This run uses the ASAP7 PDK with modified .lib files. The gates' delay, capacitance and power values were changed, so the results differ from those of the original ASAP7. The other PDK files (.lef, .gds, wire RC) are unchanged.

--- config.mk ---
export PLATFORM = asap7
export DESIGN_NAME = stack_ctrl_unit
export DESIGN_NICKNAME = d
export VERILOG_FILES = /design/src/rtl/stack_ctrl_unit.sv
export SDC_FILE = /design/constraint.sdc
export NUM_CORES = 1
export LEC_CHECK = 0
export BC_NLDM_LIB_FILES = /design/modified/asap7sc7p5t_AO_RVT_FF_nldm_211120.lib /design/modified/asap7sc7p5t_INVBUF_RVT_FF_nldm_220122.lib /design/modified/asap7sc7p5t_OA_RVT_FF_nldm_211120.lib /design/modified/asap7sc7p5t_SIMPLE_RVT_FF_nldm_211120.lib /design/modified/asap7sc7p5t_SEQ_RVT_FF_nldm_220123.lib
export BUFFER_PORTS_ARGS = -buffer_cell BUFx2_ASAP7_75t_R
export CAP_MARGIN = 30
export CORE_MARGIN = 2.5
export CORE_UTILIZATION = 60
export CORNER = BC
export CTS_CLUSTER_DIAMETER = 50
export CTS_CLUSTER_SIZE = 24
export DETAILED_ROUTE_END_ITERATION = 10
export GPL_TIMING_DRIVEN = 0
export PLACE_DENSITY = 0.93
export RECOVER_POWER = 50
export SLEW_MARGIN = 20
export SYNTH_ARGS = -nofsm -noshare
export SYNTH_HDL_FRONTEND = slang
export SYNTH_SLANG_ARGS = --single-unit
--- constraint.sdc ---
# times in ps, capacitances in fF
create_clock -name clock -period 300 [get_ports clock]
set_input_delay 60 -clock clock [delete_from_list [all_inputs] [get_ports clock]]
set_output_delay 60 -clock clock [all_outputs]
set_load 5 [all_outputs]
--- src/rtl/stack_ctrl_unit.sv ---
// Stack control unit: runs one command per req/ack and drives the PO alpha/beta pulses; ack at +3 cycles for PUSH, +2 otherwise.
// No downstream backpressure; upstream holds req/op until ack. Optional sticky error flag via `STACK_STICKY_ERR_EN.
module stack_ctrl_unit #(
  parameter int DEPTH = 1024,
  parameter int CW    = 11
) (
  input  logic          clock,
  input  logic          reset_n,
  input  logic          req,
  input  logic [1:0]    op,
  output logic          ack,
  output logic          err,
  output logic          busy,
  output logic [CW-1:0] count,
  output logic          err_sticky,
  output logic          beta_datain,
  output logic          beta_mem,
  output logic          alpha_k_mem1,
  output logic          beta_hd,
  output logic [2:0]    alpha_alu2,
  output logic          beta_dataout
);

  localparam logic [1:0] OP_PUSH  = 2'b00;
  localparam logic [1:0] OP_POP   = 2'b01;
  localparam logic [1:0] OP_TOP   = 2'b10;
  localparam logic [1:0] OP_CLEAR = 2'b11;

  localparam logic [2:0] ALU_INC  = 3'b000;
  localparam logic [2:0] ALU_DEC  = 3'b001;
  localparam logic [2:0] ALU_ZERO = 3'b010;

  localparam logic [CW-1:0] FULL_COUNT = CW'(DEPTH);

  typedef enum logic [2:0] {
    S_IDLE    = 3'd0,
    S_PUSH_LD = 3'd1,
    S_PUSH_WR = 3'd2,
    S_RD      = 3'd3,
    S_CLR     = 3'd4,
    S_ERR     = 3'd5,
    S_DONE    = 3'd6
  } state_t;

  state_t     state;
  state_t     nxt;
  logic [1:0] op_q;
  logic [1:0] op_eff;
  logic       is_full;
  logic       is_empty;

  assign is_full  = (count == FULL_COUNT);
  assign is_empty = (count == '0);

  // While leaving IDLE the latched op is not yet valid, so decode from the live input.
  assign op_eff = (state == S_IDLE) ? op : op_q;

  always_comb begin
    nxt = state;
    case (state)
      S_IDLE: begin
        if (req) begin
          case (op)
            OP_PUSH:  nxt = is_full  ? S_ERR : S_PUSH_LD;
            OP_POP,
            OP_TOP:   nxt = is_empty ? S_ERR : S_RD;
            default:  nxt = S_CLR;
          endcase
        end
      end
      S_PUSH_LD: nxt = S_PUSH_WR;
      S_PUSH_WR,
      S_RD,
      S_CLR,
      S_ERR:     nxt = S_DONE;
      S_DONE:    nxt = S_IDLE;
      default:   nxt = S_IDLE;
    endcase
  end

  // Outputs are registered from the next state so they line up with the state they belong to.
  always_ff @(posedge clock or negedge reset_n) begin
    if (!reset_n) begin
      state        <= S_IDLE;
      op_q         <= OP_PUSH;
      count        <= '0;
      ack          <= 1'b0;
      err          <= 1'b0;
      busy         <= 1'b0;
      beta_datain  <= 1'b0;
      beta_mem     <= 1'b0;
      alpha_k_mem1 <= 1'b0;
      beta_hd      <= 1'b0;
      alpha_alu2   <= ALU_INC;
      beta_dataout <= 1'b0;
    end else begin
      state <= nxt;
      if (state == S_IDLE && req) begin
        op_q <= op;
      end

      case (state)
        S_PUSH_WR: count <= count + CW'(1);
        S_RD:      if (op_q == OP_POP) count <= count - CW'(1);
        S_CLR:     count <= '0;
        default:   count <= count;
      endcase

      busy         <= (nxt != S_IDLE);
      ack          <= (nxt == S_DONE);
      err          <= (nxt == S_DONE) && (state == S_ERR);
      beta_datain  <= (nxt == S_PUSH_LD);
      beta_mem     <= (nxt == S_PUSH_WR);
      alpha_k_mem1 <= (nxt == S_RD);
      beta_dataout <= (nxt == S_RD);
      beta_hd      <= (nxt == S_PUSH_WR) || (nxt == S_CLR) ||
                      ((nxt == S_RD) && (op_eff == OP_POP));
      if ((nxt == S_RD) && (op_eff == OP_POP)) begin
        alpha_alu2 <= ALU_DEC;
      end else if (nxt == S_CLR) begin
        alpha_alu2 <= ALU_ZERO;
      end else begin
        alpha_alu2 <= ALU_INC;
      end
    end
  end

`ifdef STACK_STICKY_ERR_EN
  logic sticky_q;

  always_ff @(posedge clock or negedge reset_n) begin
    if (!reset_n) begin
      sticky_q <= 1'b0;
    end else if (nxt == S_CLR) begin
      sticky_q <= 1'b0;
    end else if ((nxt == S_DONE) && (state == S_ERR)) begin
      sticky_q <= 1'b1;
    end
  end

  assign err_sticky = sticky_q;
`else
  assign err_sticky = 1'b0;
`endif

endmodule
--- asap7_excerpts/config.mk ---
# From asap7/config.mk (excerpt)
# A value set with ?= is a default, which the design's own settings replace.
export DONT_USE_CELLS          = *x1p*_ASAP7* *xp*_ASAP7*
export DONT_USE_CELLS          += SDF* ICG*
export PLACE_DENSITY ?= 0.60
export MIN_ROUTING_LAYER       ?= M2
export MIN_CLK_ROUTING_LAYER   ?= M4
export MAX_ROUTING_LAYER       ?= M7
--- asap7_excerpts/tech.lef ---
# From asap7/lef/asap7_tech_1x_201209.lef (excerpt)
LAYER M2
  TYPE ROUTING ;
  DIRECTION HORIZONTAL ;
  WIDTH 0.018 ;
  PITCH 0.045 0.036 ;
END M2
LAYER M3
  TYPE ROUTING ;
  DIRECTION VERTICAL ;
  PITCH 0.036 ;
  WIDTH 0.018 ;
END M3
LAYER M4
  TYPE ROUTING ;
  DIRECTION HORIZONTAL ;
  PITCH 0.048 ;
  WIDTH 0.024 ;
END M4
LAYER M5
  TYPE ROUTING ;
  DIRECTION VERTICAL ;
  PITCH 0.048 ;
  WIDTH 0.024 ;
END M5
LAYER M6
  TYPE ROUTING ;
  DIRECTION HORIZONTAL ;
  PITCH 0.064 ;
  WIDTH 0.032 ;
END M6
LAYER M7
  TYPE ROUTING ;
  DIRECTION VERTICAL ;
  PITCH 0.064 ;
  WIDTH 0.032 ;
  TYPE ROUTING ;
  DIRECTION VERTICAL ;
END M7
# From asap7/lef/asap7sc7p5t_28_R_1x_220121a.lef (excerpt)
SITE asap7sc7p5t
  CLASS CORE ;
  SIZE 0.054 BY 0.270 ;
END asap7sc7p5t
--- asap7_excerpts/setRC.tcl ---
# From asap7/setRC.tcl (excerpt)
# kohm/um and fF/um, for estimates until the routed wires are extracted.
set_layer_rc -layer M2 -resistance 4.62311E-02 -capacitance 1.84542E-01
set_layer_rc -layer M3 -resistance 3.63251E-02 -capacitance 1.53955E-01
set_layer_rc -layer M4 -resistance 2.03083E-02 -capacitance 1.89434E-01
set_layer_rc -layer M5 -resistance 1.93005E-02 -capacitance 1.71593E-01
set_layer_rc -layer M6 -resistance 1.18619E-02 -capacitance 1.76146E-01
set_layer_rc -layer M7 -resistance 1.25311E-02 -capacitance 1.47030E-01
set_wire_rc -signal -resistance 3.23151E-02 -capacitance 1.73323E-01
set_wire_rc -clock -resistance 5.13971E-02 -capacitance 1.44549E-01
--- asap7_excerpts/modified/cells.lib ---
/* Modified .lib (not the original ASAP7 values) */
/* An excerpt, not the whole library; the values are the modified ones that the flow read. It holds,
   for a selection of cell families, the type with the most total area after synthesis of run 1. It
   also covers part of the worst setup path after synthesis of run 1. Delay tables are given for
   some arcs of that path, cut to the rows and columns near its slews and loads. Of an arc's
   conditions, only those that set its delay on the path are kept. The other tables are samples, cut
   to their first index points. Units and nominal conditions, the same in each file, are given once.
   Everything else is left out. */
/* /design/modified/asap7sc7p5t_AO_RVT_FF_nldm_211120.lib (modified) */
library (asap7sc7p5t_AO_RVT_FF_nldm_211120) {
  delay_model : table_lookup;
  capacitive_load_unit (1,ff);
  leakage_power_unit : "1pW";
  time_unit : "1ps";
  voltage_unit : "1V";
  input_threshold_pct_fall : 50;
  input_threshold_pct_rise : 50;
  nom_voltage : 0.77;
  output_threshold_pct_fall : 50;
  output_threshold_pct_rise : 50;
  slew_lower_threshold_pct_fall : 10;
  slew_lower_threshold_pct_rise : 10;
  slew_upper_threshold_pct_fall : 90;
  slew_upper_threshold_pct_rise : 90;
  lu_table_template (delay_template_7x7_x1) {
    variable_1 : input_net_transition;
    variable_2 : total_output_net_capacitance;
  }
  cell (AOI21x1_ASAP7_75t_R) {
    area : 0.11664;
    leakage_power () {
      value : 98.567;
    }
    pin (Y) {
      direction : output;
      function : "(!A1 * !B) + (!A2 * !B)";
      timing () {
        related_pin : "A1";
        timing_sense : negative_unate;
        timing_type : combinational;
        cell_rise (delay_template_7x7_x1) {
          index_1 ("5, 10, 20");
          index_2 ("0.36, 0.72");
          values ( \
            "4.65515, 5.46341", \
            "5.38851, 6.28705", \
            "6.39187, 7.4265" \
          );
        }
      }
    }
    pin (A1) {
      direction : input;
      capacitance : 1.05382;
      rise_capacitance : 1.03979;
      fall_capacitance : 1.05382;
    }
    pin (A2) {
      direction : input;
      capacitance : 0.926304;
      rise_capacitance : 0.925514;
      fall_capacitance : 0.926304;
    }
    pin (B) {
      direction : input;
      capacitance : 1.05538;
      rise_capacitance : 1.05538;
      fall_capacitance : 1.05326;
    }
  }
}
/* /design/modified/asap7sc7p5t_INVBUF_RVT_FF_nldm_220122.lib (modified) */
library (asap7sc7p5t_INVBUF_RVT_FF_nldm_211120) {
  lu_table_template (delay_template_7x7_x1) {
    variable_1 : input_net_transition;
    variable_2 : total_output_net_capacitance;
  }
  power_lut_template (power_template_7x7_x1) {
    variable_1 : input_transition_time;
    variable_2 : total_output_net_capacitance;
  }
  cell (BUFx2_ASAP7_75t_R) {
    area : 0.0729;
    leakage_power () {
      value : 183.525;
    }
    pin (Y) {
      direction : output;
      function : "A";
    }
    pin (A) {
      direction : input;
      capacitance : 0.652057;
      rise_capacitance : 0.652057;
      fall_capacitance : 0.651678;
    }
  }
  cell (BUFx6f_ASAP7_75t_R) {
    area : 0.1458;
    pin (Y) {
      direction : output;
      function : "A";
      timing () {
        related_pin : "A";
        timing_sense : positive_unate;
        timing_type : combinational;
        cell_fall (delay_template_7x7_x1) {
          index_1 ("5, 10, 20");
          index_2 ("5.76, 11.52, 23.04");
          values ( \
            "10.3685, 12.5063, 16.2986", \
            "11.6876, 13.8411, 17.6257", \
            "14.1061, 16.2201, 20.0026" \
          );
        }
      }
    }
    pin (A) {
      direction : input;
      capacitance : 1.50647;
      rise_capacitance : 1.50647;
      fall_capacitance : 1.50247;
    }
  }
  cell (INVx1_ASAP7_75t_R) {
    area : 0.04374;
    leakage_power () {
      value : 46.315;
    }
    pin (Y) {
      direction : output;
      function : "!A";
      internal_power () {
        related_pin : "A";
        rise_power (power_template_7x7_x1) {
          index_1 ("5, 10");
          index_2 ("0.72, 1.44, 2.88");
          values ( \
            "0.118647, 0.122195, 0.125107", \
            "0.114236, 0.116372, 0.118533" \
          );
        }
      }
    }
    pin (A) {
      direction : input;
      capacitance : 0.752088;
      rise_capacitance : 0.752046;
      fall_capacitance : 0.752088;
    }
  }
  cell (INVx2_ASAP7_75t_R) {
    area : 0.05832;
    pin (Y) {
      direction : output;
      function : "!A";
      timing () {
        related_pin : "A";
        timing_sense : negative_unate;
        timing_type : combinational;
        cell_fall (delay_template_7x7_x1) {
          index_1 ("10, 20, 40");
          index_2 ("1.44, 2.88");
          values ( \
            "5.36534, 7.39225", \
            "6.74673, 9.45182", \
            "8.46693, 12.1227" \
          );
        }
      }
    }
    pin (A) {
      direction : input;
      capacitance : 1.4525;
      rise_capacitance : 1.45144;
      fall_capacitance : 1.4525;
    }
  }
}
/* /design/modified/asap7sc7p5t_OA_RVT_FF_nldm_211120.lib (modified) */
library (asap7sc7p5t_OA_RVT_FF_nldm_211120) {
  lu_table_template (delay_template_7x7_x1) {
    variable_1 : input_net_transition;
    variable_2 : total_output_net_capacitance;
  }
  power_lut_template (power_template_7x7_x1) {
    variable_1 : input_transition_time;
    variable_2 : total_output_net_capacitance;
  }
  cell (OA33x2_ASAP7_75t_R) {
    area : 0.1458;
    pin (Y) {
      direction : output;
      function : "(A1 * B1) + (A1 * B2) + (A1 * B3) + (A2 * B1) + (A2 * B2) + (A2 * B3) + (A3 * B1) + (A3 * B2) + (A3 * B3)";
      timing () {
        related_pin : "A2";
        timing_sense : positive_unate;
        timing_type : combinational;
        when : "(!A1 * !A3 * B1 * B2 * B3)";
        cell_fall (delay_template_7x7_x1) {
          index_1 ("10, 20, 40");
          index_2 ("1.44, 2.88");
          values ( \
            "24.4107, 26.8742", \
            "26.2213, 28.6937", \
            "29.986, 32.4631" \
          );
        }
      }
    }
    pin (A1) {
      direction : input;
      capacitance : 0.624813;
      rise_capacitance : 0.623834;
      fall_capacitance : 0.624813;
    }
    pin (A2) {
      direction : input;
      capacitance : 0.59336;
      rise_capacitance : 0.591993;
      fall_capacitance : 0.59336;
    }
    pin (A3) {
      direction : input;
      capacitance : 0.662625;
      rise_capacitance : 0.662625;
      fall_capacitance : 0.654868;
    }
    pin (B1) {
      direction : input;
      capacitance : 0.661864;
      rise_capacitance : 0.653696;
      fall_capacitance : 0.661864;
    }
    pin (B2) {
      direction : input;
      capacitance : 0.640885;
      rise_capacitance : 0.63265;
      fall_capacitance : 0.640885;
    }
    pin (B3) {
      direction : input;
      capacitance : 0.700795;
      rise_capacitance : 0.700795;
      fall_capacitance : 0.700458;
    }
  }
  cell (OAI21x1_ASAP7_75t_R) {
    area : 0.11664;
    leakage_power () {
      value : 144.688;
    }
    pin (Y) {
      direction : output;
      function : "(!A1 * !A2) + (!B)";
      timing () {
        related_pin : "B";
        timing_sense : negative_unate;
        timing_type : combinational;
        when : "(!A1 * A2)";
        cell_rise (delay_template_7x7_x1) {
          index_1 ("10, 20, 40");
          index_2 ("0.72, 1.44, 2.88");
          values ( \
            "4.67399, 5.73278, 7.48599", \
            "6.08246, 7.52258, 9.81323", \
            "7.99436, 9.95271, 13.0773" \
          );
        }
      }
      internal_power () {
        related_pin : "B";
        when : "(!A1 * A2)";
        rise_power (power_template_7x7_x1) {
          index_1 ("5, 10");
          index_2 ("0.72, 1.44");
          values ( \
            "0.506614, 0.51641", \
            "0.494878, 0.500789" \
          );
        }
      }
    }
    pin (A1) {
      direction : input;
      capacitance : 1.33835;
      rise_capacitance : 1.33835;
      fall_capacitance : 1.32291;
    }
    pin (A2) {
      direction : input;
      capacitance : 1.16523;
      rise_capacitance : 1.16382;
      fall_capacitance : 1.16523;
    }
    pin (B) {
      direction : input;
      capacitance : 1.4892;
      rise_capacitance : 1.48853;
      fall_capacitance : 1.4892;
    }
  }
}
/* /design/modified/asap7sc7p5t_SIMPLE_RVT_FF_nldm_211120.lib (modified) */
library (asap7sc7p5t_SIMPLE_RVT_FF_nldm_250407) {
  lu_table_template (delay_template_7x7) {
    variable_1 : input_net_transition;
    variable_2 : total_output_net_capacitance;
  }
  cell (AND2x2_ASAP7_75t_R) {
    area : 0.08748;
    cell_leakage_power : 213.851;
    leakage_power () {
      value : 213.851;
    }
    pin (Y) {
      direction : output;
      function : "(A * B)";
      timing () {
        related_pin : "A";
        timing_sense : positive_unate;
        timing_type : combinational;
        cell_rise (delay_template_7x7) {
          index_1 ("5, 10, 20");
          index_2 ("1.44, 2.88");
          values ( \
            "13.7802, 16.1398", \
            "14.7, 17.0573", \
            "16.3415, 18.7114" \
          );
        }
      }
    }
    pin (A) {
      direction : input;
      capacitance : 0.639046;
      rise_capacitance : 0.639046;
      fall_capacitance : 0.626287;
    }
    pin (B) {
      direction : input;
      capacitance : 0.652022;
      rise_capacitance : 0.651037;
      fall_capacitance : 0.652022;
    }
  }
  cell (FAx1_ASAP7_75t_R) {
    area : 0.20412;
    cell_leakage_power : 314.129;
    leakage_power () {
      value : 314.129;
    }
    pin (CON) {
      direction : output;
      function : "(!A * !B) + (!A * !CI) + (!B * !CI)";
      timing () {
        related_pin : "CI";
        timing_sense : negative_unate;
        timing_type : combinational;
        when : "(A * !B)";
        cell_fall (delay_template_7x7) {
          index_1 ("5, 10, 20, 40");
          index_2 ("2.88, 5.76");
          values ( \
            "10.9883, 17.4545", \
            "11.814, 18.2937", \
            "13.4748, 19.9762", \
            "16.7576, 23.3641" \
          );
        }
      }
    }
    pin (SN) {
      direction : output;
      function : "(A * B * !CI) + (A * !B * CI) + (!A * B * CI) + (!A * !B * !CI)";
    }
    pin (A) {
      direction : input;
      capacitance : 1.69592;
      rise_capacitance : 1.69592;
      fall_capacitance : 1.69436;
    }
    pin (B) {
      direction : input;
      capacitance : 1.86084;
      rise_capacitance : 1.85813;
      fall_capacitance : 1.86084;
    }
    pin (CI) {
      direction : input;
      capacitance : 1.37057;
      rise_capacitance : 1.3687;
      fall_capacitance : 1.37057;
    }
  }
  cell (NAND2x1_ASAP7_75t_R) {
    area : 0.08748;
    cell_leakage_power : 75.9437;
    leakage_power () {
      value : 75.9437;
    }
    pin (Y) {
      direction : output;
      function : "(!A) + (!B)";
      timing () {
        related_pin : "A";
        timing_sense : negative_unate;
        timing_type : combinational;
        cell_rise (delay_template_7x7) {
          index_1 ("5, 10, 20");
          index_2 ("0.72, 1.44, 2.88");
          values ( \
            "6.35905, 8.0009, 11.1924", \
            "7.70306, 9.35472, 12.568", \
            "10.0813, 12.0465, 15.3865" \
          );
        }
      }
    }
    pin (A) {
      direction : input;
      capacitance : 1.01424;
      rise_capacitance : 1.01424;
      fall_capacitance : 0.982591;
    }
    pin (B) {
      direction : input;
      capacitance : 1.01572;
      rise_capacitance : 1.0142;
      fall_capacitance : 1.01572;
    }
  }
  cell (NOR2x1_ASAP7_75t_R) {
    area : 0.08748;
    cell_leakage_power : 72.4792;
    leakage_power () {
      value : 72.4792;
    }
    pin (Y) {
      direction : output;
      function : "(!A * !B)";
      timing () {
        related_pin : "A";
        timing_sense : negative_unate;
        timing_type : combinational;
        cell_rise (delay_template_7x7) {
          index_1 ("5, 10");
          index_2 ("0.72, 1.44");
          values ( \
            "4.8051, 6.14292", \
            "5.6682, 7.04872" \
          );
        }
      }
    }
    pin (A) {
      direction : input;
      capacitance : 1.26375;
      rise_capacitance : 1.22119;
      fall_capacitance : 1.26375;
    }
    pin (B) {
      direction : input;
      capacitance : 1.28086;
      rise_capacitance : 1.28086;
      fall_capacitance : 1.27859;
    }
  }
  cell (OR3x1_ASAP7_75t_R) {
    area : 0.08748;
    cell_leakage_power : 163.087;
    leakage_power () {
      value : 163.087;
    }
    pin (Y) {
      direction : output;
      function : "(A) + (B) + (C)";
      timing () {
        related_pin : "B";
        timing_sense : positive_unate;
        timing_type : combinational;
        cell_fall (delay_template_7x7) {
          index_1 ("5, 10, 20");
          index_2 ("1.44, 2.88");
          values ( \
            "18.5142, 22.1337", \
            "19.4077, 23.0228", \
            "21.2759, 24.8988" \
          );
        }
      }
    }
    pin (A) {
      direction : input;
      capacitance : 0.601399;
      rise_capacitance : 0.601399;
      fall_capacitance : 0.60027;
    }
    pin (B) {
      direction : input;
      capacitance : 0.564132;
      rise_capacitance : 0.553343;
      fall_capacitance : 0.564132;
    }
    pin (C) {
      direction : input;
      capacitance : 0.594567;
      rise_capacitance : 0.58251;
      fall_capacitance : 0.594567;
    }
  }
  cell (TIEHIx1_ASAP7_75t_R) {
    area : 0.04374;
    cell_leakage_power : 1.85942;
    leakage_power () {
      value : 1.85942;
    }
    pin (H) {
      direction : output;
      function : "1";
    }
  }
  cell (XNOR2x2_ASAP7_75t_R) {
    area : 0.16038;
    cell_leakage_power : 285.575;
    leakage_power () {
      value : 285.575;
    }
    pin (Y) {
      direction : output;
      function : "(A * B) + (!A * !B)";
      timing () {
        related_pin : "A";
        timing_sense : non_unate;
        timing_type : combinational;
        cell_rise (delay_template_7x7) {
          index_1 ("5, 10, 20");
          index_2 ("1.44, 2.88");
          values ( \
            "12.2338, 13.5716", \
            "12.9155, 14.2565", \
            "14.1086, 15.4479" \
          );
        }
      }
    }
    pin (A) {
      direction : input;
      capacitance : 1.00648;
      rise_capacitance : 1.00052;
      fall_capacitance : 1.00648;
    }
    pin (B) {
      direction : input;
      capacitance : 0.943336;
      rise_capacitance : 0.943336;
      fall_capacitance : 0.853942;
    }
  }
}
/* /design/modified/asap7sc7p5t_SEQ_RVT_FF_nldm_220123.lib (modified) */
library (asap7sc7p5t_SEQ_RVT_FF_nldm_220123) {
  lu_table_template (delay_template_7x7) {
    variable_1 : input_net_transition;
    variable_2 : total_output_net_capacitance;
  }
  power_lut_template (passive_power_template_7x1) {
    variable_1 : input_transition_time;
  }
  cell (DFFASRHQNx1_ASAP7_75t_R) {
    area : 0.37908;
    leakage_power () {
      value : 238.339;
    }
    pin (QN) {
      direction : output;
      function : "IQN";
      timing () {
        related_pin : "CLK";
        timing_sense : non_unate;
        timing_type : rising_edge;
        cell_rise (delay_template_7x7) {
          index_1 ("5, 10");
          index_2 ("5.76, 11.52");
          values ( \
            "39.1884, 50.7125", \
            "40.2566, 51.8066" \
          );
        }
      }
    }
    pin (CLK) {
      direction : input;
      capacitance : 0.518247;
      rise_capacitance : 0.518247;
      fall_capacitance : 0.518047;
      internal_power () {
        when : "(!D * !RESETN * !SETN * !QN)";
        rise_power (passive_power_template_7x1) {
          index_1 ("5, 10");
          values ( \
            "0.29436, 0.290101" \
          );
        }
      }
    }
    pin (D) {
      direction : input;
      capacitance : 0.642132;
      rise_capacitance : 0.642132;
      fall_capacitance : 0.639126;
    }
    pin (RESETN) {
      direction : input;
      capacitance : 0.826996;
      rise_capacitance : 0.826996;
      fall_capacitance : 0.824312;
    }
    pin (SETN) {
      direction : input;
      capacitance : 1.19939;
      rise_capacitance : 1.19697;
      fall_capacitance : 1.19939;
    }
    ff (IQN,IQNN) {
      clear : "!SETN";
      clocked_on : "CLK";
      next_state : "!D";
      preset : "!RESETN";
    }
  }
}
(results with the modified .lib)
Cells and area after synthesis of run 1, for the excerpt's cell types
{ "synth_cell_usage": {"columns": ["cell_type", "count", "area_um2"], "rows": [
  ["DFFASRHQNx1", 25, 9.477],
  ["INVx1", 27, 1.181],
  ["OAI21x1", 9, 1.050],
  ["OR3x1", 12, 1.050],
  ["AND2x2", 10, 0.875],
  ["NAND2x1", 9, 0.787],
  ["AOI21x1", 6, 0.700],
  ["XNOR2x2", 4, 0.642],
  ["BUFx2", 6, 0.437],
  ["BUFx6f", 3, 0.437],
  ["NOR2x1", 5, 0.437],
  ["OA33x2", 2, 0.292],
  ["FAx1", 1, 0.204],
  ["INVx2", 2, 0.117],
  ["TIEHIx1", 1, 0.044],
  ["other types (21)", 56, 6.022],
  ["total", 178, 23.751]
]} }

Cell delays on the worst setup path before layout of run 1
No wires, ideal clock.
{ "synth_path_start": {"path_type": "register -> register", "launch_clock_arrival_ps": 0.0} }
{ "synth_arcs": {"columns": ["cell_type", "arc", "edge_in_out", "in_slew_ps", "fanout", "output_load_fF", "arc_delay_ps"], "rows": [
  ["DFFASRHQNx1", "CLK->QN", "rise->rise", 0.0, 8, 6.37, 39.3],
  ["INVx2", "A->Y", "rise->fall", 33.1, 4, 2.55, 10.4],
  ["OR3x1", "B->Y", "fall->fall", 12.8, 1, 1.50, 20.1],
  ["BUFx6f", "A->Y", "fall->fall", 10.6, 10, 10.23, 13.5],
  ["INVx4", "A->Y", "fall->rise", 9.4, 9, 6.66, 8.7],
  ["FAx1", "CI->CON", "rise->fall", 11.8, 6, 4.81, 16.5],
  ["OA33x2", "A2->Y", "fall->fall", 31.9, 2, 1.97, 29.4],
  ["OR5x1", "D->Y", "fall->fall", 11.1, 1, 0.68, 27.2],
  ["OA21x2", "B->Y", "fall->fall", 9.5, 2, 1.62, 11.5],
  ["OR3x1", "B->Y", "fall->fall", 6.9, 1, 1.49, 19.0],
  ["OAI21x1", "B->Y", "fall->rise", 11.0, 1, 0.64, 4.7]
]} }
{ "synth_capture": {"t_arrival_ps": 200.2, "t_required_ps": 289.5, "path_slack_ps": 89.2} }

(results with the modified .lib)
==> results.json, run 1 <==
{
  "outcome": "finished clean",
  "required_ps": 320,
  "ant_nets": 0,
  "rsz0062_at_grt": "false",
  "yosys_warnings": 1,
  "path_class": "reg2reg",
  "crit_fanout": 10,
  "ys_types": 36,
  "die_h_um": 11.3,
  "timing.final.crit_share_pct": 76.5,
  "switching_share_pct": 49.5,
  "reg2reg_to": "count[8]$_DFFE_PN0P_",
  "worst-endpoint-arrival_ps": 250,
  "stdcell_area_um2": 28.1,
  "finalWorstPathRequiredPeriod_ps": 230,
  "dpl.hpwl_um": 361,
  "dr.pass1.iters": 4,
  "synth_top_area_share_pct": 39.9,
  "clock-sinks": 25,
  "vias": 1734,
  "drive_gt1_share_pct": 32.8,
  "hold_depth": 1,
  "root_buffer": "BUFx2",
  "layout.nets": 239,
  "yosysMostFrequentCell": "INVx1",
  "p_comb_share_pct": 65.5,
  "antenna_cells": 0,
  "port_buffers": 25,
  "synth_area_um2": 23.8,
  "grt_pass1_vias": 1552,
  "place_area_um2": 27.9,
  "clockBufferDepth": 2,
  "ios": 28,
  "r2r-start": "state[2]$_DFF_PN0_",
  "reg2reg_depth": 10,
  "crit_path_end_kind": "register",
  "grt_pass1_wl_um": 722,
  "cts_resized": 0,
  "ys_async_sr_fraction_pct": 100,
  "hold_buffers": 0,
  "avgRoutedWirePerCell_um": 1.64,
  "synth_xor_area_share_pct": 4.05,
  "yosys.area_share.adder_pct": 0.859,
  "hold_end": "beta_dataout$_DFF_PN0_",
  "tns_ps": 0,
  "fin_skew_ps": 2.86,
  "numCtsBuffers": 3,
  "hold_viol": 0,
  "whs_ps": 33.3,
  "coreArea_um2": 36.9,
  "p_per_area_nw_per_um2": 23400,
  "syn_area_per_cell_um2": 0.133,
  "grt.total_usage_pct": 4.38,
  "fillers": 195,
  "slew_viol_final": 0,
  "vias_per_cell": 6.28,
  "max_freq_ghz": 4.36,
  "maxCapViolations": 0,
  "r2r_setup_slack_ps": 70,
  "clk_pin_slew_worst_paths_ps": 26,
  "gp_congestion": 0.479,
  "tightest_slew_ps": 62.0,
  "h-tree-depth": 1,
  "p_switching_mw": 0.326,
  "seq_power_share_pct": 25.7,
  "clkLatencyLatePin_ps": 30,
  "post-route-drc-count": 0,
  "synthCells": 178,
  "areaGrowthSynthToFinish_pct": 18.1,
  "synth_comb_area_leader": "simple AND/OR/NAND/NOR gates",
  "grt_max_degree": 26,
  "relSlewSlack_pct": 80.6,
  "synth_top_flop_cell": "DFFASRHQNx1",
  "ys_seq_area_share_pct": 39.9,
  "synth_compound_area_share_pct": 17.6,
  "ys_seq_elements": 25,
  "p_clk_share_pct": 8.8,
  "netlist_top_cells_count": "27 x INVx1, 25 x DFFASRHQNx1, 12 x OR3x1, 10 x AND2x2",
  "drt-total-wl_um": 454,
  "rows": 22,
  "p_leak_nw": 26.9,
  "overflow": 0,
  "synthTopCellsByArea": "DFFASRHQNx1 40%, INVx1 5.0%, OAI21x1 4.4%",
  "die_width_um": 11.3,
  "yosys.area_share.simple_pct": 27.0,
  "finalSetupViolCount": 0,
  "cts_tree": "built",
  "postCtsSetupBuffers": 0,
  "hold_class": "reg2reg",
  "ir_drop_uv": 7750,
  "dieArea_um2": 127,
  "synth_area_leader_cell": "DFFASRHQNx1",
  "internal_power_mw": 0.332,
  "worstHoldStart": "count[10]$_DFFE_PN0P_",
  "drt_iter0_markers": 30,
  "initial_core_util_pct": 64.4,
  "cp-start-kind": "register"
}
critical path: stages (launching register included):
cell and delay (ps):
DFFASRHQNx1 45, INVx2 12, OR3x1 21, BUFx6f 13
INVx4 10, FAx1 19, OA33x2 31, OR5x1 28
OA21x2 12, OR3x1 20, OAI21x1 5
layout make-up:
| type | instances | area (µm²) | share of cell area, % |
|---|---|---|---|
| buffer | 11 | 1.04 | 3.69 |
| clock buffer | 3 | 0.219 | 0.780 |
| clock inverter | 1 | 0.0875 | 0.312 |
| inverter | 30 | 1.39 | 4.94 |
| multi-input combinational | 110 | 11.6 | 41.2 |
| sequential | 25 | 9.48 | 33.8 |
| tap | 44 | 1.28 | 4.57 |
| tie | 27 | 1.18 | 4.21 |
| timing repair buffer | 25 | 1.82 | 6.50 |
stage by stage:
stage	setup WS [ps]	power (mW)	cells	util, %
2_1_floorplan	89.2	0.541	203	-
3_3_place_gp	79.3	0.606	272	75.8
3_5_place_dp	78.5	0.611	272	75.8
4_1_cts	74.9	0.668	276	76.6
5_1_grt	66.9	0.681	276	76.0
6_report	70.5	0.658	276	76.0
cell families after synthesis:
logic type	after synthesis
AND/OR/NAND/NOR	66
buffers and inverters	41
AO/OA/AOI/OAI	37
flip-flops	25
XOR/XNOR	6
other	2
adder cells (fa/ha/maj)	1
power groups by stage:
stage / registers, mW / logic (mW) / clock network [mW]
floorplan: 0.168 / 0.372 / 0
global placement: 0.172 / 0.434 / 0
detailed placement: 0.173 / 0.438 / 0
CTS: 0.170 / 0.439 / 0.0593
global route: 0.171 / 0.447 / 0.0627
finish: 0.169 / 0.431 / 0.0577
worst max-delay path by stage:
stage / start / slack (ps) / cells after the start / endpoint
after floorplan: state[2]$_DFF_PN0_ / 89 / 10 / count[8]$_DFFE_PN0P_
after global placement: state[2]$_DFF_PN0_ / 79 / 10 / count[8]$_DFFE_PN0P_
after detailed placement: state[2]$_DFF_PN0_ / 79 / 10 / count[8]$_DFFE_PN0P_
after CTS: state[2]$_DFF_PN0_ / 75 / 10 / count[8]$_DFFE_PN0P_
after global routing: state[2]$_DFF_PN0_ / 67 / 10 / count[8]$_DFFE_PN0P_
final: state[2]$_DFF_PN0_ / 70 / 10 / count[8]$_DFFE_PN0P_
cells in the final DEF (no fill, tap or decap), types with 6 or more instances in the layout:
cell type / n
DFFASRHQNx1: 25
TIEHIx1: 25
AOI21x1: 6
BUFx2: 35
AND3x1: 9
OR3x1: 12
OAI21x1: 9
AND2x2: 10
AO21x1: 7
NAND2x1: 9
INVx1: 27
OA21x2: 9
routing by layer:
metal	share of wire [%]	GRT usage, %	routed length, µm
M7	0	0	0
M2	33	9.17	151
M3	49	8.83	222
M4	13	1.73	61
M5	4.2	1.48	19
M6	0	0	0
state kept, by name, summed over array words and instances (netlist names):
name          cells
op_q              2
alpha_alu2        2
count            11
state             3
beta_hd           1
beta_mem          1
busy              1
beta_dataout      1
beta_datain       1
err               1
ack               1
Note: power is estimated with default switching activity, not from simulation.
==> run 2: changes to the inputs <==
- CORE_UTILIZATION: 60 -> 52
- PLACE_DENSITY: 0.93 -> 0.86
- clock period: 300 -> 210 ps (I/O delays scaled with it)
(results with the modified .lib)
==> run 2 against run 1 <==
Die area rose by 8.4%. Total power rose by 47%. Register-to-register slack got worse by 65 ps. First-iteration DRC count rose by 77%. Routed wire length rose by 3.5%. Core utilization fell by 10 points. Global-route usage fell by 0.15 points. Sequential share of layout area fell by 0.70 points. Clock skew barely moved. Via count rose by 1.6%. Cell count rose by 2.5%. Combinational power rose by 49%.
==> results.json, run 2 (synthesized netlist as in run 1, its figures left out) <==
{
  "outcome": "finished clean",
  "port_buffers": 25,
  "seq_power_share_pct": 24.6,
  "tightest_slew_ps": 63.5,
  "required_ps": 231,
  "overflow": 0,
  "switching_share_pct": 49.3,
  "p_per_area_nw_per_um2": 33700,
  "max_freq_ghz": 4.88,
  "dp_cells": 276,
  "drt_iter0_markers": 53,
  "rows": 24,
  "worst-endpoint-arrival_ps": 226,
  "avgRoutedWirePerCell_um": 1.66,
  "reg2reg_depth": 10,
  "pre_cts_slack_ps": -12.8,
  "cp-start-kind": "register",
  "clk_pin_slew_worst_paths_ps": 27,
  "timing.final.crit_share_pct": 97.5,
  "clkLatencyLatePin_ps": 30,
  "grt_pass1_wl_um": 766,
  "clockBufferDepth": 2,
  "cts_tree": "built",
  "layout.nets": 242,
  "grt.total_usage_pct": 4.23,
  "whs_ps": 20.7,
  "drive_gt1_share_pct": 34.0,
  "final_cells": 283,
  "ios": 28,
  "h-tree-depth": 1,
  "crit_top_cell": "OR3x1",
  "final_cell_mix": "34 x BUFx2, 27 x INVx1, 25 x DFFASRHQNx1, 25 x TIEHIx1, 12 x OR3x1",
  "root_buffer": "BUFx2",
  "p_leak_nw": 27.9,
  "top_register": "count",
  "drt-total-wl_um": 470,
  "relSlewSlack_pct": 80.2,
  "internal_power_mw": 0.490,
  "cp-startpoint": "state[0]$_DFF_PN0_",
  "hold_buffers": 0,
  "crit_fanout": 10,
  "gp_congestion": 0.494,
  "path_class": "reg2reg",
  "ant_nets": 0,
  "largest_registers": "count: 11 flops, state: 3 flops",
  "dieArea_um2": 138,
  "critical-path-slowest-cell": "DFFASRHQNx1",
  "die_width_um": 11.8,
  "fin_ws_ps": 5.23,
  "vias_per_cell": 6.23,
  "ir_drop_uv": 6190,
  "rsz0062_at_grt": "false",
  "vias": 1762,
  "hold_viol": 0,
  "post-route-drc-count": 0,
  "mostFrequentLayoutCell": "BUFx2",
  "p_comb_share_pct": 66.6,
  "fillers": 227,
  "antenna_cells": 0,
  "numCtsBuffers": 3,
  "finalWorstPathRequiredPeriod_ps": 205,
  "initial_core_util_pct": 54.7,
  "coreArea_um2": 43.4,
  "slew_viol_final": 0,
  "grt_pass1_vias": 1580,
  "areaGrowthSynthToFinish_pct": 20.6,
  "p_clk_share_pct": 8.8,
  "fin_util_pct": 66.0,
  "finalSetupViolCount": 0,
  "fin_skew_ps": 2.90,
  "crit_path_end_kind": "register",
  "dpl.hpwl_um": 362,
  "total_power_mw": 0.966,
  "die_h_um": 11.8,
  "clock-sinks": 25,
  "slowest_delay_ps": 30,
  "largest_register_ffs": 11,
  "dr.pass1.iters": 4,
  "maxCapViolations": 0,
  "hold_class": "in2async",
  "grt_max_degree": 26,
  "r2r-start": "state[0]$_DFF_PN0_",
  "crit_chain": "BUFx3 > OR3x1 > BUFx6f > INVx6 > FAx1 > OA33x2 > OR5x1 > OA21x2 > OR3x1 > OAI21x1",
  "p_switching_mw": 0.477
}
## run 2: cell types whose count changed in the layout (fill, tap and decap cells not counted)
cell	previous run	this run
INVx6	0	1
INVx4	2	1
BUFx2	35	34
BUFx3	1	5
AND5x2	0	1
AND5x1	2	1
## run 2: worst paths after layout
kind / to / slack (ps)
worst max register to register: count[8]$_DFFE_PN0P_ / 5
min in group clock: alpha_alu2[0]$_DFF_PN0_ / 25
worst min-delay path: alpha_alu2[0]$_DFF_PN0_ / 21
worst max-delay path: count[8]$_DFFE_PN0P_ / 5
max in group asynchronous: count[2]$_DFFE_PN0P_ / 175
worst min register to register: beta_dataout$_DFF_PN0_ / 33
## run 2: metrics by stage
step	TNS [ps]	instance area (µm²)
finish	0	28.6
global route	0	28.6
CTS	0	28.7
detailed placement	-13.6	28.1
global placement	-11.9	28.1
floorplan	0	24.9
## run 2: metal layers
metal  routed length [µm]  global-route usage (%)  vias to the layer above  part of all wire, %
M1                      -                       -                      683                    -
M2                    173                    9.33                      948                   37
M3                    231                    8.40                      110                   49
M4                     42                   0.931                       21                  8.9
M5                     22                    1.81                        0                  4.7
M6                      0                       0                        0                    0
M7                      0                       0                        -                    0
## run 2: what timing repair did
action | 4_1_cts | 5_1_grt
pin swaps | 1 | 0
endpoints found under the setup margin | 2 | 1
resized for setup | 0 | 1
setup buffers | 3 | 0
## run 2: critical path, delay by kind of cell, from the launching register on
| kind | cells | cell delay (ps) |
|---|---|---|
| AO/OA/AOI/OAI | 3 | 44 |
| adder cells (fa/ha/maj) | 1 | 10 |
| buffers and inverters | 3 | 37 |
| flip-flops | 1 | 30 |
| AND/OR/NAND/NOR | 3 | 68 |
## run 2: power groups by stage
stage	Sequential, mW	Clock, mW	Combinational [mW]
5_1_grt	0.241	0.0919	0.670
2_1_floorplan	0.241	0	0.532
6_report	0.237	0.0853	0.644
4_1_cts	0.237	0.0854	0.647
3_5_place_dp	0.248	0	0.628
3_3_place_gp	0.247	0	0.623
## run 2: cell type report
class	instances	area (µm²)	area share [%]
Buffer	11	1.06	3.72
Clock buffer	3	0.219	0.763
Clock inverter	1	0.0875	0.305
Inverter	30	1.41	4.94
Multi-Input combinational cell	110	11.7	41.0
Sequential cell	25	9.48	33.1
Tap cell	48	1.40	4.89
Tie cell	27	1.18	4.12
Timing Repair Buffer	28	2.07	7.23
==> run 3: changes to the inputs <==
- BUFFER_PORTS_ARGS: -buffer_cell BUFx2_ASAP7_75t_R -> not set
- CORE_UTILIZATION: 52 -> 56
- DONT_BUFFER_PORTS: not set -> 1
- PLACE_DENSITY: 0.86 -> 0.85
(results with the modified .lib)
==> run 3 against run 2 <==
Fmax decreased by 0.20%. Worst setup slack got worse by 0.41 ps. Non-clock buffer count decreased by 24. Hold slack got worse by 7.6 ps. First-iteration DRC count decreased by 57%. Routed wire length decreased by 0.64%.
==> results.json, run 3 (synthesized netlist as in run 1, its figures left out) <==
{
  "port_buffers": 0,
  "critPathCapture": "count[8]$_DFFE_PN0P_",
  "crit_path_end_kind": "register",
  "fin_util_pct": 67.3,
  "path_class": "reg2reg",
  "dpl.hpwl_um": 370,
  "largest_register_ffs": 11,
  "numCtsBuffers": 3,
  "dp_cells": 249,
  "ios": 28,
  "crit_chain": "BUFx3 > OR3x1 > BUFx6f > INVx6 > FAx1 > OA33x2 > OR5x1 > OA21x2 > OR3x1 > OAI21x1",
  "critical-path-slowest-cell": "DFFASRHQNx1",
  "whs_ps": 13.1,
  "final_cell_mix": "27 x INVx1, 25 x DFFASRHQNx1, 25 x TIEHIx1, 12 x OR3x1",
  "clockBufferDepth": 2,
  "total_power_mw": 0.920,
  "drt_iter0_markers": 23,
  "largest_registers": "count: 11 flops, state: 3 flops",
  "root_buffer": "BUFx2",
  "cp-startpoint": "state[0]$_DFF_PN0_",
  "pre_cts_slack_ps": -11.8,
  "routed.top_layer": "M5",
  "dieArea_um2": 133,
  "hold_viol": 0,
  "clkLatencyLatePin_ps": 30,
  "overflow": 0,
  "drive_gt1_share_pct": 26.5,
  "grt_max_degree": 26,
  "ir_drop_uv": 11000,
  "vias_per_cell": 6.59,
  "cp-start-kind": "register",
  "post-route-drc-count": 0,
  "finalSetupViolCount": 0,
  "initial_core_util_pct": 59.5,
  "outcome": "finished clean",
  "mostFrequentLayoutCell": "INVx1",
  "relSlewSlack_pct": 80.4,
  "reg2reg_depth": 10,
  "fin_skew_ps": 2.75,
  "cts_tree": "built",
  "rsz0062_at_grt": "false",
  "avgRoutedWirePerCell_um": 1.82,
  "max_freq_ghz": 4.87,
  "final_cells": 257,
  "ant_nets": 0,
  "wl_m4_um": 45,
  "finalWorstPathRequiredPeriod_ps": 205,
  "p_leak_nw": 25.0,
  "tightest_slew_ps": 62.8,
  "layout.nets": 218,
  "clock-sinks": 25,
  "grt_pass1_vias": 1555,
  "h-tree-depth": 1,
  "grt_pass1_wl_um": 761,
  "antenna_cells": 0,
  "rows": 23,
  "clk_pin_slew_worst_paths_ps": 26,
  "areaGrowthSynthToFinish_pct": 13.0,
  "required_ps": 230,
  "r2r_setup_slack_ps": 5,
  "maxCapViolations": 0,
  "crit_top_cell": "OR3x1",
  "timing.final.crit_share_pct": 97.7,
  "coreArea_um2": 39.9,
  "wl_m3_um": 239,
  "hold_class": "in2reg",
  "grt.total_usage_pct": 4.25,
  "gp_congestion": 0.500,
  "top_register": "count",
  "fin_ws_ps": 4.82,
  "reg2reg_to": "count[8]$_DFFE_PN0P_",
  "crit_fanout": 10,
  "die_h_um": 11.5,
  "p_per_area_nw_per_um2": 34300,
  "worst-endpoint-arrival_ps": 226,
  "fillers": 215,
  "slew_viol_final": 0,
  "vias": 1693,
  "drt-total-wl_um": 467,
  "dr.pass1.iters": 2,
  "die_width_um": 11.5,
  "slowest_delay_ps": 30,
  "m2_length_um": 157,
  "r2r-start": "state[0]$_DFF_PN0_"
}
-- run 3: changes by cell type in the layout (fill, tap and decap cells not counted) --
cell	change
BUFx2	-24
-- run 3: through the flow --
stage | TNS (ps) | cell area [µm²]
3_5_place_dp | -11.8 | 26.2
4_1_cts | 0 | 26.9
3_3_place_gp | -10.9 | 26.2
2_1_floorplan | 0 | 24.9
5_1_grt | 0 | 26.8
6_report | 0 | 26.8
-- run 3: worst min path at each step --
stage	start	end	slack, ps	cells after the start
2_1_floorplan	reset_n	ack$_DFF_PN0_	30	0
3_3_place_gp	reset_n	alpha_alu2[1]$_DFF_PN0_	31	0
3_5_place_dp	reset_n	alpha_alu2[1]$_DFF_PN0_	31	0
4_1_cts	op[0]	op_q[0]$_DFFE_PN0P_	13	1
5_1_grt	op[0]	op_q[0]$_DFFE_PN0P_	12	1
6_report	op[0]	op_q[0]$_DFFE_PN0P_	13	1
-- run 3: area by class of cell --
class                      count  area [µm²]  share of cell area, %
tie                           27        1.18                   4.40
clock buffer                   3       0.219                  0.815
multi-input combinational    110        11.7                   43.7
sequential                    25        9.48                   35.3
clock inverter                 1      0.0875                  0.326
buffer                        11        1.06                   3.97
timing repair buffer           4       0.321                   1.20
tap                           46        1.34                   5.00
inverter                      30        1.41                   5.27
-- run 3: worst max-delay path, delay by kind of cell (launching register included) --
kind / cells / cell delay, ps
adders and majority gates: 1 / 10
DFF: 1 / 30
and+or+nand+nor: 3 / 68
buffers and inverters: 3 / 38
AOI/OAI and AO/OA: 3 / 45
-- run 3: routing by layer --
layer,GRT usage (%),up-vias
M6,0,0
M4,1.40,24
M3,9.04,102
M7,0,-
M5,1.52,0
M2,8.57,932
M1,-,635
-- run 3: repair_timing --
action,4_1_cts,5_1_grt
resized for setup,0,1
hold buffers,1,0
pin swaps,0,0
setup endpoints to repair,2,1
hold endpoints to repair,25,0
setup buffers,3,0
-- run 3: report_power, final --
| part | internal [mW] | total [mW] | switching (mW) |
|---|---|---|---|
| clock | 0.0231 | 0.0835 | 0.0603 |
| sequential | 0.188 | 0.236 | 0.0478 |
| combinational | 0.246 | 0.600 | 0.354 |
| total | 0.458 | 0.920 | 0.462 |
